File: src/rtl/wb_host_master.sv
// wb_host_master: turns single host commands into Wishbone classic cycles,
// one transaction at a time, and returns a response.
// A transaction that gets no slave ack within TIMEOUT cycles is abandoned
// and reported with an error response.
//
// Ports
//   wb_clk_i, wb_rst_i         clock, asynchronous active-low reset
//   cmd_valid_i / cmd_ready_o  command handshake
//   cmd_we_i, cmd_adr_i,       command payload: write enable, byte address,
//   cmd_dat_i, cmd_sel_i       write data and byte selects
//   rsp_valid_o / rsp_ready_i  response handshake
//   rsp_dat_o, rsp_err_o       read data (0 for writes and errors), timeout flag
//   wbm_cyc_o, wbm_stb_o,      Wishbone master controls
//   wbm_we_o
//   wbm_adr_o, wbm_dat_o,      Wishbone master address, data and selects
//   wbm_sel_o
//   wbm_dat_i, wbm_ack_i       Wishbone slave read data and acknowledge
//   busy_o                     high whenever a transaction is in progress
module wb_host_master #(
  parameter int unsigned TIMEOUT = 64
) (
  input  logic        wb_clk_i,
  input  logic        wb_rst_i,
  input  logic        cmd_valid_i,
  output logic        cmd_ready_o,
  input  logic        cmd_we_i,
  input  logic [31:0] cmd_adr_i,
  input  logic [31:0] cmd_dat_i,
  input  logic [3:0]  cmd_sel_i,
  output logic        rsp_valid_o,
  input  logic        rsp_ready_i,
  output logic [31:0] rsp_dat_o,
  output logic        rsp_err_o,
  output logic        wbm_cyc_o,
  output logic        wbm_stb_o,
  output logic        wbm_we_o,
  output logic [31:0] wbm_adr_o,
  output logic [31:0] wbm_dat_o,
  output logic [3:0]  wbm_sel_o,
  input  logic [31:0] wbm_dat_i,
  input  logic        wbm_ack_i,
  output logic        busy_o
);

  localparam int unsigned CNT_W = 16;
  localparam logic [CNT_W-1:0] LAST_WAIT = CNT_W'(TIMEOUT - 1);

  typedef enum logic [1:0] {
    IDLE = 2'd0,
    BUS  = 2'd1,
    RESP = 2'd2
  } state_t;

  state_t           state;
  logic [CNT_W-1:0] wait_cnt;

  // Ready is gated by reset so it reads 0 while held in reset and 1 as soon
  // as reset releases, without waiting for a clock edge.
  assign cmd_ready_o = (state == IDLE) && wb_rst_i;
  assign busy_o      = (state != IDLE);

  // Transaction FSM with registered bus and response outputs.
  always_ff @(posedge wb_clk_i or negedge wb_rst_i) begin
    if (!wb_rst_i) begin
      state       <= IDLE;
      wait_cnt    <= '0;
      wbm_cyc_o   <= 1'b0;
      wbm_stb_o   <= 1'b0;
      wbm_we_o    <= 1'b0;
      wbm_adr_o   <= '0;
      wbm_dat_o   <= '0;
      wbm_sel_o   <= '0;
      rsp_valid_o <= 1'b0;
      rsp_dat_o   <= '0;
      rsp_err_o   <= 1'b0;
    end else begin
      case (state)
        IDLE: begin
          if (cmd_valid_i) begin
            wbm_we_o  <= cmd_we_i;
            wbm_adr_o <= cmd_adr_i;
            wbm_dat_o <= cmd_dat_i;
            wbm_sel_o <= cmd_sel_i;
            wbm_cyc_o <= 1'b1;
            wbm_stb_o <= 1'b1;
            wait_cnt  <= '0;
            state     <= BUS;
          end
        end

        BUS: begin
          // Ack is checked first so an ack on the last allowed cycle wins.
          if (wbm_ack_i) begin
            wbm_cyc_o   <= 1'b0;
            wbm_stb_o   <= 1'b0;
            rsp_dat_o   <= wbm_we_o ? 32'd0 : wbm_dat_i;
            rsp_err_o   <= 1'b0;
            rsp_valid_o <= 1'b1;
            state       <= RESP;
          end else if (wait_cnt == LAST_WAIT) begin
            wbm_cyc_o   <= 1'b0;
            wbm_stb_o   <= 1'b0;
            rsp_dat_o   <= '0;
            rsp_err_o   <= 1'b1;
            rsp_valid_o <= 1'b1;
            state       <= RESP;
          end else begin
            wait_cnt <= wait_cnt + CNT_W'(1);
          end
        end

        RESP: begin
          if (rsp_ready_i) begin
            rsp_valid_o <= 1'b0;
            state       <= IDLE;
          end
        end

        default: begin
          state <= IDLE;
        end
      endcase
    end
  end

endmodule

File: config.mk
export PLATFORM = asap7
export DESIGN_NAME = wb_host_master
export DESIGN_NICKNAME = d
export VERILOG_FILES = /design/src/rtl/wb_host_master.sv
export SDC_FILE = /design/constraint.sdc
export NUM_CORES = 1
export LEC_CHECK = 0
export CAP_MARGIN = 20
export CORE_ASPECT_RATIO = 1.1
export CORE_MARGIN = 1.2
export CORE_UTILIZATION = 55
export CORNER = WC
export CTS_BUF_LIST = BUFx16f_ASAP7_75t_R
export DETAILED_ROUTE_END_ITERATION = 8
export DONT_BUFFER_PORTS = 1
export PLACE_DENSITY_LB_ADDON = 0.25
export SETUP_SLACK_MARGIN = 5.0
export SLEW_MARGIN = 20
export SYNTH_ARGS = -nofsm -noshare
export SYNTH_HDL_FRONTEND = slang
export SYNTH_SLANG_ARGS = --single-unit
File: constraint.sdc
# times in ps, capacitances in fF
create_clock -name wb_clk_i -period 473 [get_ports wb_clk_i]
set_clock_uncertainty 5 [all_clocks]
set_input_delay 23.65 -clock wb_clk_i [delete_from_list [all_inputs] [get_ports wb_clk_i]]
set_output_delay 23.65 -clock wb_clk_i [all_outputs]
set_load 5 [all_outputs]
==> results.yml <==
power:
  power.share.clock_pct: 24.6
  internal_power_mw: 0.7419
  p_leak_nw: 1131
  finalPower_mw: 1.274
  p_comb_share_pct: 43.7
  swShare_pct: 41.67
  power_switching_mw: 0.5309
  power_density_mw_per_mm2: 11630
  power_frac_seq_pct: 31.7
  peakVddDrop_v: 0.004414
floorplanning:
  die_h_um: 15.25
  coreArea_um2: 147.3
  rows: 47
  initial_core_util_pct: 56.01
  die_w_um: 14.08
  die-area_um2: 214.7
  ioPinCount: 213
yosys:
  synth_cells: 570
  synthDistinctLibCells: 32
  yosys_warnings: 1
  syn_area_um2: 82.52
  yosys_register_bits: 122
  syn_area_per_cell_um2: 0.1448
  yosysSeqAreaShare_pct: 56.04
layout:
  regArea_um2: 46.25
  multi_input_area_um2: 25.38
  fillCellCount: 651
  fin_cells: 987
  fin_util_pct: 74.35
  layout.cells.most_common: "BUFx2"
  area_growth_pct: 32.74
  drive_gt1_share_pct: 39.87
  fin_area_um2: 109.5
  layout_common_cells: "227 x BUFx2, 122 x DFFASRHQNx1, 122 x TIEHIx1"
  final_nets: 986
  antenna_cells: 0
global_route:
  overflow: 0
  grt.total_usage_pct: 10.77
  grt_max_degree: 123
  grt_pass1_vias: 5844
  grt_pass1_wl_mm: 2.904
worst_setup_path:
  crit_type: "flop to flop"
  crit_path_max_fanout: 31
  worstSetupStartpointType: "flop"
  end_kind: "flop"
  crit_top_cell: "AND4x2"
  required_ps: 537
  crit_arrival_ps: 523
  slowest_delay_ps: 113
  crit_slowest_cell: "DFFASRHQNx1"
  crit_buf_inv: 2
  path_cells: "NOR3x2 -> AND4x2 -> AND4x2 -> OAI21x1 -> BUFx6f -> AO32x1 -> BUFx2"
  path_delay_family: "simple AND/OR/NAND/NOR gates"
clock_tree:
  clk_pin_slew_ps: 15
  cts_tree: "done"
  worstSkewPairLatency_ps: 81
  cts-root-buf: "BUFx16f"
  clockBufferDepth: 2
  numCtsBuffers: 17
  cts.sinks: 122
  h-tree-depth: 4
worst_hold_path:
  hp-class: "input port to flop"
timing:
  rsz0062_at_grt: "no"
  max_freq_ghz: 2.180
  fin_crit_sh_pct: 96.96
  finalHoldWorstSlack_ps: -0.7710
  final.setup.worst_slack_ps: 14.38
  finalHoldViolCount: 1
  finalSetupViolations: 0
  slew_headroom_pct: 46.36
  tns_ps: 0
  post-route-min-period_ps: 458.6
  drv_slew: 0
  worstMarginPinSlew_ps: 171.7
placed_design:
  place.port_buffers: 0
  post-place-ws_ps: 27.88
  dpl.cell_count: 739
  gp_congestion: 0.5852
  post-dp-hpwl_mm: 1.264
  placed_area_um2: 86.43
detailed_routing:
  route.vias.total: 6455
  ant_nets: 0
  m4WireLength_um: 329
  dr.max_layer_used: "M6"
  avgRoutedWirePerCell_um: 2.077
  drc: 0
  m3WireLength_mm: 1.004
  drt_iter0_drc: 181
  drt_first_pass_iters: 4
  wirelength_mm: 2.050
  m2Wirelength_um: 585
  drt-vias-per-instance: 6.540
run_status:
  status: "complete, but fails checks"
  violations: "hold timing"
flow_run:
  drv_cap: 0
[flip-flops by register name (all words and copies together), names as in the netlist]
| register | cells |
|---|---|
| state | 2 |
| wait_cnt | 16 |
| rsp_err_o | 1 |
| wbm_sel_o | 4 |
| wbm_we_o | 1 |
| rsp_dat_o | 32 |
| wbm_dat_o | 32 |
| rsp_valid_o | 1 |
| wbm_adr_o | 32 |
| wbm_stb_o | 1 |
[cells in the mapped netlist (all sizes together)]
cell type  number  area share (%)
DFFASRHQN     122              56
INV           119             6.3
AO21           78             8.3
AND2           71             7.5
BUF            65             6.8
AO32           32             4.5
AND3           12             1.3
NOR2           12             1.3
OR3            10             1.1
AND4            9             1.1
AOI21           6            0.85
OR4             6            0.78
OR2             5            0.53
NAND2           4            0.42
OA211           3            0.42
OA21            3            0.37
NOR3            2            0.55
OAI21           2            0.28
OR5             2            0.30
AND5            1            0.14
AO221           1            0.19
AOI211          1            0.21
NAND3           1            0.19
OA31            1            0.27
OAI22           1            0.18
TIEHI           1           0.053
[layout make-up]
| type | count | share of cell area [%] |
|---|---|---|
| well taps | 94 | 2.502 |
| clock inverters | 15 | 0.9583 |
| repair buffers | 235 | 16.54 |
| flip-flops and latches | 122 | 42.22 |
| multi-input cells | 263 | 23.17 |
| tie cells | 122 | 4.872 |
| clock buffers | 17 | 4.978 |
| inverters | 119 | 4.752 |
[path summary, 6_finish.rpt]
kind / from / to / slack, ps / cells past startpoint
max: wait_cnt[1] / rsp_dat_o[10] / 14 / 7
min: cmd_adr_i[1] / wbm_adr_o[1] / -0.8 / 3
max reg2reg: wait_cnt[1] / rsp_dat_o[10] / 14 / 7
min reg2reg: rsp_valid_o / rsp_valid_o / 80 / 1
max in group asynchronous: wb_rst_i / wait_cnt[5] / 270 / 6
min in group asynchronous: wb_rst_i / wbm_dat_o[17] / 9 / 4
[timing repair]
action	in CTS	in global routing
hold buffers	155	58
setup endpoints to repair	0	4
setup buffers	0	1
endpoints found under the hold margin	229	59
[metal layers]
layer,track usage [%],vias to the layer above
M6,0,0
M1,-,2297
M2,21.29,3340
M5,4.852,2
M4,5.847,138
M7,0,-
M3,21.32,678
[power by group through the flow]
| stage | registers, mW | logic [mW] | clock network, mW |
|---|---|---|---|
| after detailed placement | 0.406 | 0.492 | 0 |
| after global routing | 0.409 | 0.578 | 0.323 |
| after floorplan | 0.399 | 0.505 | 0 |
| after global placement | 0.405 | 0.488 | 0 |
| final | 0.404 | 0.557 | 0.313 |
| after CTS | 0.403 | 0.538 | 0.315 |
[cell families (layout without fill, tap and decap cells)]
logic type	Yosys count	in the layout	share of synthesized area (%)
buffers and inverters	184	386	13.14
AND/OR/NAND/NOR	135	135	15.19
AO/OA/AOI/OAI	128	128	15.57
flip-flops	122	122	56.04
other	1	122	0.05300
[worst min-delay path, stage by stage]
cell	delay [ps]
BUFx2	23
AND2x2	29
AO21x1	28
Note: power is estimated with default switching activity, not from simulation.
